$ cat config.mk
export PLATFORM = asap7
export DESIGN_NAME = pipe_trace_buffer_flat
export DESIGN_NICKNAME = d
export VERILOG_FILES = /design/src/rtl/pipe_trace_pkg.sv /design/src/rtl/pipe_trace_buffer_if.sv /design/src/rtl/trace_ram.sv /design/src/rtl/pipe_trace_buffer.sv /design/src/flat_wrapper.sv
export SDC_FILE = /design/constraint.sdc
export NUM_CORES = 2
export LEC_CHECK = 0
export BUFFER_PORTS_ARGS = -buffer_cell BUFx2_ASAP7_75t_R
export CAP_MARGIN = 40
export CORE_MARGIN = 0.5
export CORE_UTILIZATION = 35
export CORNER = TC
export DETAILED_ROUTE_END_ITERATION = 16
export GPL_ROUTABILITY_DRIVEN = 0
export HOLD_SLACK_MARGIN = 3.0
export PLACE_DENSITY = 0.48
export REMOVE_ABC_BUFFERS = 1
export SKIP_CTS_REPAIR_TIMING = 1
export SYNTH_ARGS = -nofsm -noshare
export SYNTH_HDL_FRONTEND = slang
export SYNTH_HIERARCHICAL = 1
export SYNTH_MINIMUM_KEEP_SIZE = 0
export SYNTH_SLANG_ARGS = --single-unit
$ cat constraint.sdc
# times in ps, capacitances in fF
create_clock -name clk -period 819 [get_ports clk]
set_clock_uncertainty 20 [all_clocks]
set_input_delay 81.9 -clock clk [delete_from_list [all_inputs] [get_ports clk]]
set_output_delay 81.9 -clock clk [all_outputs]
set_load 2 [all_outputs]
$ cat src/rtl/pipe_trace_pkg.sv
// Shared encodings and rd_data field layout for the WB-stage trace buffer.
// Entry layout, MSB first: {pc, instr, rd, wdata, we, flush}.
package pipe_trace_pkg;

  typedef enum logic [1:0] {
    TR_IDLE  = 2'd0,
    TR_ARMED = 2'd1,
    TR_POST  = 2'd2,
    TR_DONE  = 2'd3
  } tr_state_e;

  localparam int INSTR_W = 32;
  localparam int RD_W    = 5;
  localparam int FLAG_W  = 2;

  localparam int OFF_FLUSH = 0;
  localparam int OFF_WE    = 1;
  localparam int OFF_WDATA = 2;

  function automatic int entry_w(input int xlen, input int pc_w);
    return pc_w + INSTR_W + RD_W + xlen + FLAG_W;
  endfunction

  function automatic int off_rd(input int xlen);
    return OFF_WDATA + xlen;
  endfunction

  function automatic int off_instr(input int xlen);
    return off_rd(xlen) + RD_W;
  endfunction

  function automatic int off_pc(input int xlen);
    return off_instr(xlen) + INSTR_W;
  endfunction

endpackage

$ cat src/rtl/pipe_trace_buffer_if.sv
// Sample, trigger-control and drain signals of the trace buffer.
// slave = trace unit side, master = core/debug side.
interface pipe_trace_buffer_if
  import pipe_trace_pkg::*;
#(
  parameter int XLEN  = 64,
  parameter int PC_W  = 64,
  parameter int DEPTH = 16,
  parameter int CNT_W = $clog2(DEPTH)
);
  localparam int EW = entry_w(XLEN, PC_W);

  logic              smp_valid;
  logic [PC_W-1:0]   smp_pc;
  logic [31:0]       smp_instr;
  logic [4:0]        smp_rd;
  logic [XLEN-1:0]   smp_wdata;
  logic              smp_we;
  logic              smp_flush;
  logic              arm;
  logic              trig_en;
  logic [PC_W-1:0]   trig_pc;
  logic              force_trig;
  logic [CNT_W-1:0]  post_cnt;
  logic              rd_ready;
  logic              rd_valid;
  logic [EW-1:0]     rd_data;
  logic [CNT_W:0]    level;
  tr_state_e         state;
  logic              triggered;
  logic              wrapped;

  modport slave (
    input  smp_valid, smp_pc, smp_instr, smp_rd, smp_wdata, smp_we, smp_flush,
    input  arm, trig_en, trig_pc, force_trig, post_cnt, rd_ready,
    output rd_valid, rd_data, level, state, triggered, wrapped
  );

  modport master (
    output smp_valid, smp_pc, smp_instr, smp_rd, smp_wdata, smp_we, smp_flush,
    output arm, trig_en, trig_pc, force_trig, post_cnt, rd_ready,
    input  rd_valid, rd_data, level, state, triggered, wrapped
  );

endinterface

$ cat src/rtl/trace_ram.sv
// DEPTH x W register array: one synchronous write port, combinational read port.
// Contents are not reset; validity is tracked by the owner's pointers.
module trace_ram #(
  parameter int DEPTH = 16,
  parameter int W     = 8,
  parameter int AW    = $clog2(DEPTH)
) (
  input  logic          clk,
  input  logic          we,
  input  logic [AW-1:0] waddr,
  input  logic [W-1:0]  wdata,
  input  logic [AW-1:0] raddr,
  output logic [W-1:0]  rdata
);

  logic [W-1:0] mem [DEPTH];

  always_ff @(posedge clk) begin
    if (we) mem[waddr] <= wdata;
  end

  assign rdata = mem[raddr];

endmodule

$ cat src/rtl/pipe_trace_buffer.sv
// Circular capture of WB events; stops post_cnt samples after a trigger, then drains
// oldest-first with zero-latency rd_data; rd_ready low holds the head entry in place.
module pipe_trace_buffer
  import pipe_trace_pkg::*;
#(
  parameter int XLEN  = 64,
  parameter int PC_W  = 64,
  parameter int DEPTH = 16,
  parameter int CNT_W = $clog2(DEPTH)
) (
  input logic clk,
  input logic rst,
  pipe_trace_buffer_if.slave bus
);

  localparam int EW = entry_w(XLEN, PC_W);
  localparam logic [CNT_W:0]   FULL     = (CNT_W+1)'(DEPTH);
  localparam logic [CNT_W:0]   LVL_ONE  = (CNT_W+1)'(1);
  localparam logic [CNT_W-1:0] PTR_ONE  = CNT_W'(1);
  localparam logic [CNT_W-1:0] POST_MAX = CNT_W'(DEPTH-1);

  tr_state_e        state_q, state_d;
  logic [CNT_W-1:0] wr_ptr, rd_ptr, post_q, post_ld;
  logic [CNT_W:0]   level_q;
  logic             triggered_q, wrapped_q;
  logic             trig_hit, wr_en, rd_fire;
  logic [EW-1:0]    wr_entry, rd_entry;

  // Clamp keeps the trigger entry inside the window once capture stops.
  assign post_ld = (bus.post_cnt >= POST_MAX) ? POST_MAX : bus.post_cnt;

  always_ff @(posedge clk or posedge rst) begin
    if (rst) state_q <= TR_IDLE;
    else     state_q <= state_d;
  end

  always_comb begin
    state_d  = state_q;
    wr_en    = 1'b0;
    rd_fire  = 1'b0;
    trig_hit = 1'b0;
    if (bus.arm) begin
      state_d = TR_ARMED;
    end else begin
      case (state_q)
        TR_ARMED: begin
          wr_en    = bus.smp_valid;
          trig_hit = bus.force_trig |
                     (bus.trig_en & bus.smp_valid & (bus.smp_pc == bus.trig_pc));
          if (trig_hit) state_d = (post_ld == '0) ? TR_DONE : TR_POST;
        end
        TR_POST: begin
          wr_en = bus.smp_valid;
          if (wr_en && post_q == PTR_ONE) state_d = TR_DONE;
        end
        TR_DONE: begin
          rd_fire = bus.rd_ready && (level_q != '0);
          if (level_q == '0 || (rd_fire && level_q == LVL_ONE)) state_d = TR_IDLE;
        end
        default: ;
      endcase
    end
  end

  always_ff @(posedge clk or posedge rst) begin
    if (rst) begin
      wr_ptr      <= '0;
      rd_ptr      <= '0;
      level_q     <= '0;
      post_q      <= '0;
      triggered_q <= 1'b0;
      wrapped_q   <= 1'b0;
    end else if (bus.arm) begin
      wr_ptr      <= '0;
      rd_ptr      <= '0;
      level_q     <= '0;
      post_q      <= '0;
      triggered_q <= 1'b0;
      wrapped_q   <= 1'b0;
    end else begin
      if (wr_en) begin
        wr_ptr <= wr_ptr + PTR_ONE;
        // Full buffer: newest overwrites oldest, so the read side slides too.
        if (level_q == FULL) begin
          rd_ptr    <= rd_ptr + PTR_ONE;
          wrapped_q <= 1'b1;
        end else begin
          level_q <= level_q + LVL_ONE;
        end
      end
      if (trig_hit) begin
        triggered_q <= 1'b1;
        post_q      <= post_ld;
      end else if (wr_en && state_q == TR_POST) begin
        post_q <= post_q - PTR_ONE;
      end
      if (rd_fire) begin
        rd_ptr  <= rd_ptr + PTR_ONE;
        level_q <= level_q - LVL_ONE;
      end
    end
  end

  assign wr_entry = {bus.smp_pc, bus.smp_instr, bus.smp_rd, bus.smp_wdata,
                     bus.smp_we, bus.smp_flush};

  trace_ram #(.DEPTH(DEPTH), .W(EW), .AW(CNT_W)) u_ram (
    .clk   (clk),
    .we    (wr_en),
    .waddr (wr_ptr),
    .wdata (wr_entry),
    .raddr (rd_ptr),
    .rdata (rd_entry)
  );

  assign bus.rd_valid  = (state_q == TR_DONE) && (level_q != '0);
  assign bus.rd_data   = bus.rd_valid ? rd_entry : '0;
  assign bus.level     = level_q;
  assign bus.state     = state_q;
  assign bus.triggered = triggered_q;
  assign bus.wrapped   = wrapped_q;

endmodule

$ cat src/flat_wrapper.sv
// flat-port wrapper written by rule: the top's interface ports become plain ports
module pipe_trace_buffer_flat import pipe_trace_pkg::*;
#(
  parameter int XLEN  = 64,
  parameter int PC_W  = 64,
  parameter int DEPTH = 16,
  parameter int CNT_W = $clog2(DEPTH)
)
  (clk, rst, bus_smp_valid, bus_smp_pc, bus_smp_instr, bus_smp_rd, bus_smp_wdata, bus_smp_we, bus_smp_flush, bus_arm, bus_trig_en, bus_trig_pc, bus_force_trig, bus_post_cnt, bus_rd_ready, bus_rd_valid, bus_rd_data, bus_level, bus_state, bus_triggered, bus_wrapped);
  pipe_trace_buffer_if #(.XLEN(XLEN), .PC_W(PC_W), .DEPTH(DEPTH), .CNT_W(CNT_W)) bus_i ();
  input logic clk;
  input logic rst;
  input wire logic [$bits(bus_i.smp_valid)-1:0] bus_smp_valid;
  input wire logic [$bits(bus_i.smp_pc)-1:0] bus_smp_pc;
  input wire logic [$bits(bus_i.smp_instr)-1:0] bus_smp_instr;
  input wire logic [$bits(bus_i.smp_rd)-1:0] bus_smp_rd;
  input wire logic [$bits(bus_i.smp_wdata)-1:0] bus_smp_wdata;
  input wire logic [$bits(bus_i.smp_we)-1:0] bus_smp_we;
  input wire logic [$bits(bus_i.smp_flush)-1:0] bus_smp_flush;
  input wire logic [$bits(bus_i.arm)-1:0] bus_arm;
  input wire logic [$bits(bus_i.trig_en)-1:0] bus_trig_en;
  input wire logic [$bits(bus_i.trig_pc)-1:0] bus_trig_pc;
  input wire logic [$bits(bus_i.force_trig)-1:0] bus_force_trig;
  input wire logic [$bits(bus_i.post_cnt)-1:0] bus_post_cnt;
  input wire logic [$bits(bus_i.rd_ready)-1:0] bus_rd_ready;
  output wire logic [$bits(bus_i.rd_valid)-1:0] bus_rd_valid;
  output wire logic [$bits(bus_i.rd_data)-1:0] bus_rd_data;
  output wire logic [$bits(bus_i.level)-1:0] bus_level;
  output wire logic [$bits(bus_i.state)-1:0] bus_state;
  output wire logic [$bits(bus_i.triggered)-1:0] bus_triggered;
  output wire logic [$bits(bus_i.wrapped)-1:0] bus_wrapped;
  assign bus_i.smp_valid = bus_smp_valid;
  assign bus_i.smp_pc = bus_smp_pc;
  assign bus_i.smp_instr = bus_smp_instr;
  assign bus_i.smp_rd = bus_smp_rd;
  assign bus_i.smp_wdata = bus_smp_wdata;
  assign bus_i.smp_we = bus_smp_we;
  assign bus_i.smp_flush = bus_smp_flush;
  assign bus_i.arm = bus_arm;
  assign bus_i.trig_en = bus_trig_en;
  assign bus_i.trig_pc = bus_trig_pc;
  assign bus_i.force_trig = bus_force_trig;
  assign bus_i.post_cnt = bus_post_cnt;
  assign bus_i.rd_ready = bus_rd_ready;
  assign bus_rd_valid = bus_i.rd_valid;
  assign bus_rd_data = bus_i.rd_data;
  assign bus_level = bus_i.level;
  assign bus_state = bus_i.state;
  assign bus_triggered = bus_i.triggered;
  assign bus_wrapped = bus_i.wrapped;
  pipe_trace_buffer #(.XLEN(XLEN), .PC_W(PC_W), .DEPTH(DEPTH), .CNT_W(CNT_W)) u_core (.clk(clk), .rst(rst), .bus(bus_i));
endmodule
Word-level counts from Yosys, hierarchy flattened. Memory sizes are Yosys's and may differ from the RTL's. Index checks and enable logic that the tools add are counted.

Bits in registers: 21. Input port bits: 242. Bits in writable memories: 2672. Memories: 1.

Memories: u_core.u_ram.mem (words 16, width 167, read ports 1, clocked after memory_dff 0, write ports 1, line trace_ram.sv:16) `logic [W-1:0] mem [DEPTH];`.

Reduce and logical (&&, ||, !) cells: 21. Muxes and demuxes: 34. Add/subtract/negate cells: 5. Bitwise gates (word level): 3. Equality and inequality tests: 11. $lt $le $gt $ge: 1.

Operator list (count): 167-bit 2-to-1 mux (1); 64-bit == test (1); 4-bit 2-to-1 mux (10); 5-bit 2-to-1 mux (4); 1-bit 2-to-1 mux (14); 3-bit by 2-bit != test with 1-bit output, second input constant (4); 3-bit nonzero test (3); 4-bit by 1-bit adder with 4-bit output, second input constant (2); 2-bit 2-to-1 mux (4); 2-bit one-hot mux with 3 select lines (1); 2-bit AND reduction (3); 2-bit nonzero test (3); 5-bit by 1-bit adder with 5-bit output, second input constant (1); 5-bit by 1-bit == test with 1-bit output, second input constant (1); 5-bit == test, second input constant (1); 1-bit logical AND (5); 5-bit logical NOT (1); 5-bit nonzero test (1); 5-bit by 1-bit subtractor with 5-bit output, second input constant (1); 2-bit == test, second input constant (2); 4-bit by 1-bit == test with 1-bit output, second input constant (1); 4-bit greater-or-equal comparator, second input constant (1); 4-bit logical NOT (1); 4-bit AND reduction (1); 7 further kinds (8).

Logic depth before layout (Yosys ltp).
Word-level depth: 8. Mapped depth: 12. Gate-level depth less buffers: 7.

By module. Netlist, hierarchy kept.

Modules (own cells, without submodules): trace_ram (seq. area each 779.155 µm², cells an instance 13637, times used 1, area an instance 1745.124 µm²); pipe_trace_buffer (seq. area each 7.961 µm², cells an instance 454, times used 1, area an instance 50.039 µm²).

Worst setup path before layout. Ideal clock, no wire load.

Kind: in2reg. Start point: in bus_arm. End point: mem u_core/u_ram/mem[2][106] (netlist bit). Data required time: 779.0 ps. Library setup time: 20.0 ps. Stages: 11. Arrival: 412.5 ps. Path slack: 366.5 ps. Cell sequence: BUFx2 > INVx1 > BUFx2 > BUFx2 > AND2x2 > AND3x1 > AND2x2 > BUFx3 > BUFx2 > BUFx2 > AO21x1.

Word-level cells in the longest chain between the ends: 3.

RTL lines: start, declared (line flat_wrapper.sv:20) `input wire logic [$bits(bus_i.arm)-1:0] bus_arm;`; 1-bit 2-to-1 mux (line pipe_trace_buffer.sv:42) `if (bus.arm) begin`; net u_core.wr_en (line pipe_trace_buffer.sv:26) `logic trig_hit, wr_en, rd_fire;`; 1-bit 2-to-1 mux (line trace_ram.sv:19) `if (we) mem[waddr] <= wdata;`; 1-bit 2-to-1 mux (not written as such) (line trace_ram.sv:19); end, declared (line trace_ram.sv:16).

The timed path passes the listed nets, and every way through them passes these cells.

Worst setup path after layout.
Start point: reg u_core.rd_ptr[2]. End point: out bus_rd_data[133].

Word-level cells in the longest chain between the ends: 2.

RTL lines: start, declared (line pipe_trace_buffer.sv:23) `logic [CNT_W-1:0] wr_ptr, rd_ptr, post_q, post_ld;`; start signal, assigned (line pipe_trace_buffer.sv:85) `rd_ptr <= rd_ptr + PTR_ONE;`; start signal, assigned (line pipe_trace_buffer.sv:98) `rd_ptr <= rd_ptr + PTR_ONE;`; memory read 16 x 167 bit; net u_core.rd_entry[133] (line pipe_trace_buffer.sv:27) `logic [EW-1:0] wr_entry, rd_entry;`; 167-bit 2-to-1 mux (line pipe_trace_buffer.sv:117) `assign bus.rd_data = bus.rd_valid ? rd_entry : '0;`; end, declared (line flat_wrapper.sv:27) `output wire logic [$bits(bus_i.rd_data)-1:0] bus_rd_data;`.

The timed path passes the listed nets, and every way through them passes these cells.

==> results.txt <==
- STA classifies the critical path endpoint as an output port.
- Die Y-Extent: 72.62 um
- Instance count of the mapped netlist: 14,090
- Total track usage: 10.68%
- Sequential elements use 43.85% of the synthesized area.
* Fraction of layout instances using a drive strength above 1: 22.47%
- Fill cells in the final layout number 25,000.
* Die footprint: 5273 sq um
- For the worst setup path, the data required time is 717 ps.
- After Yosys synthesis, XOR and XNOR cells account for 0.4240% of the synthesized area.
- At the later pin of the worst-skew pair, clock insertion delay measures 130 ps.
- The tool flagged a number of max-cap violations equal to 0.
- Ranked by total cell area, the synthesized netlist is headed by DFFHQNx1_ASAP7_75t_R, AO21x1_ASAP7_75t_R, NOR2x1_ASAP7_75t_R.
- After synthesis, the largest family of logic cells by area is compound AO/OA/AOI/OAI gates.
* Unrepaired setup endpoints after global routing: false
- Power per Cell Area: 6196 nW/um^2
- IR analysis of the VDD net gives a maximum drop of 0.002328 V.
- Cell Rows: 265
* Worst slack, placed: 180.5 ps
- Once the floorplan was initialized, standard cells occupied 35.07% of the core.
- Clock slew at reported path FFs: 17 ps
- For this run, the number of Yosys warnings is 34.
- The most used flip-flop cell after synthesis is DFFHQNx1_ASAP7_75t_R.
* Compound-Gate Fraction of Synth Area: 23.80%
- After detailed routing, the wire length on M2 is 22.94 mm.
- In this run, synthesis produced a sequential element count of 2,693.
- The worst path meets setup with 43.01 ps of slack.
- In this run the remaining antenna-violating nets after routing total 0.
- In the synthesized netlist the async set-or-reset flop fraction comes to 0.7798%.
- Leakage power: 1.826 uW
- The worst setup path is launched from a register.
- Hold WC Path Type: primary input to register
* Worst Hold Launch: bus_smp_pc[39]
- Top cells by instance count after synthesis: AO21x1_ASAP7_75t_R, NOR2x1_ASAP7_75t_R, DFFHQNx1_ASAP7_75t_R
* Layout overhead on the synthesized area: 5.949%
- Most numerous cell in the Yosys netlist: AO21x1_ASAP7_75t_R
- The clock passes through at most 4 buffers.
- TritonCTS clock tree: built
- The routed design could run at a clock period as short as 776.0 ps.
* Setup TNS after final layout: 0 ps
- Hpwl dp: 28.52 mm
* Max_slew headroom: -17.21%
- The critical path is of the register to output port type.
- The synthesized netlist occupies a cell area of 1795 sq um.
* Final setup vio count: 0
- Utilization after layout: 37.15%
- The number of endpoints with negative hold slack in the final report was 0.
- In this run the count of I/O pins placed on the die edge is 419.
* DRC errors left: 0
- Routed wire length: 49.46 mm
* M3 WL post-DR: 22.99 mm
- Crit path max fanout: 58
- Remaining global-route overflow: 0
* Total clock buffers created by CTS: 163
- Diode insertion count for antenna repair: 0
- In the finished design, the share of the clock period the worst path needs comes to 94.75%.
* Vias in the first global route: 104,100
- Dividing the detail-routed via count by the number of cells gives 8.031.
- Total clock sinks: 2,693
- During placement, the flow inserted port buffers numbering 418.
- The die is 72.62 um wide.
* Number of unique standard cell types used by synthesis: 44
- The final reports fail on max-slew violations.
* Max H-tree Level: 4
* Critical Path Source: u_core/rd_ptr[2]
* M4 WL: 2.661 mm
- The synthesized netlist devotes 23.66% of its cell area to simple gates.
* Routed length per instance: 3.290 um
- The first global-routing pass estimated 68.51 mm of wire.
- Post-synth top area share: 43.40%
* Cell taking the most area after synthesis: DFFHQNx1_ASAP7_75t_R
- The final count of pins violating max slew was 59.
* Status: finished, violations left
* Core Footprint: 5119 sq um
* First-pass detailed-route iteration total: 7
- For the worst setup path, the data arrival time is 674 ps.
* Vias after detailed routing: 120,700
* Slew at the pin with the worst max-slew slack: 375.1 ps
- After the last flow step, the layout net total stands at 14,360.
- Average cell area after synthesis: 0.1274 sq um
- Static timing analysis puts the maximum clock frequency at 1289 MHz.
- Adder-cell area share of the yosys netlist: 0%
- Root buffer selected by CTS: BUFx16f_ASAP7_75t_R
- The first routing iteration left 3,308 violations.
- In this run the critical register-to-register path is launched from u_core/bus.state[1].
- Entering global routing, the biggest net connects 129 pins.
==> report_power, final <==
part / leakage [uW] / switching (uW) / internal (uW)
sequential: 0.580 / 386 / 4850
combinational: 1.11 / 1270 / 1530
clock: 0.137 / 1480 / 2280
total: 1.83 / 3130 / 8650
==> kinds of logic (layout without fill, tap and decap cells) <==
kind of cell	Yosys count	in the layout
xor gates and xnor gates	47	47
and+or+nand+nor	4808	4808
other	1	21
DFF	2693	2693
buffers and inverters	2275	2402
AOI/OAI and AO/OA	4267	4267
==> area by class of cell <==
class	count	area (sq um)	area share [%]
multi-input cells	9122	859.5	45.19
flip-flops and latches	2693	787.1	41.38
repair buffers	1132	99.55	5.234
well taps	797	23.24	1.222
clock inverters	26	4.141	0.2177
clock buffers	261	83.94	4.413
inverters	983	43.59	2.292
tie cells	21	0.9185	0.04829
==> worst paths after layout <==
check,end,slack (ps),cells after the start
max in group asynchronous,u_core/wr_ptr[2],720,4
worst min-delay path,u_core/u_ram/mem[13][142],9,4
worst max-delay path,bus_rd_data[133],43,9
worst max register to register,u_core/u_ram/mem[6][36],236,9
worst min register to register,u_core/bus.wrapped,40,1
min in group asynchronous,u_core/post_q[3],11,4
==> critical path, stage by stage (launching register included) <==
cell and delay (ps):
DFFASRHQNx1_ASAP7_75t_R 76, INVx4_ASAP7_75t_R 57, INVx3_ASAP7_75t_R 64, AND2x2_ASAP7_75t_R 45, BUFx6f_ASAP7_75t_R 34, OA211x2_ASAP7_75t_R 83
OR4x1_ASAP7_75t_R 40, OA21x2_ASAP7_75t_R 24, AND2x2_ASAP7_75t_R 23, BUFx2_ASAP7_75t_R 23
==> placed cells by master (no fill, tap or decap), drive strengths merged, types with 17 or more instances in the layout <==
cell,count
OA211,1013
OA21,62
OR2,154
DFFHQN,2672
OR5,24
XNOR2,47
NOR2,2681
NAND2,1280
OR4,143
AO221,17
OA33,98
AO33,88
AND2,296
INV,1003
BUF,1393
TIEHI,21
AND3,91
OAI21,67
AND4,26
OR3,106
DFFASRHQN,21
AOI211,89
AO21,2800
==> registers in the layout, indices dropped and copies added, names as in the netlist <==
name                  cells
u_core/bus.triggered      1
u_core/bus.wrapped        1
u_core/u_ram/mem       2672
u_core/post_q             4
u_core/bus.state          2
u_core/bus.level          5
u_core/wr_ptr             4
u_core/rd_ptr             4
==> stage by stage <==
step	area, sq um	hold WS, ps	std cells	total power (uW)
2_1_floorplan	1691	34.92	12820	7982
3_3_place_gp	1777	36.83	14300	8104
3_5_place_dp	1779	37.34	14310	8101
4_1_cts	1867	-67.01	14590	11790
5_1_grt	1902	2.247	15040	12120
6_report	1902	8.833	15040	11780
==> routing by layer <==
layer / global-route usage [%] / up-vias / part of all wire, %
M1: - / 46750 / -
M2: 27.42 / 69200 / 46
M3: 21.13 / 4247 / 46
M4: 1.916 / 538 / 5.4
M5: 1.536 / 5 / 1.7
M6: 0 / 0 / 0.020
M7: 0 / - / 0
(Power assumes the default switching activity.)
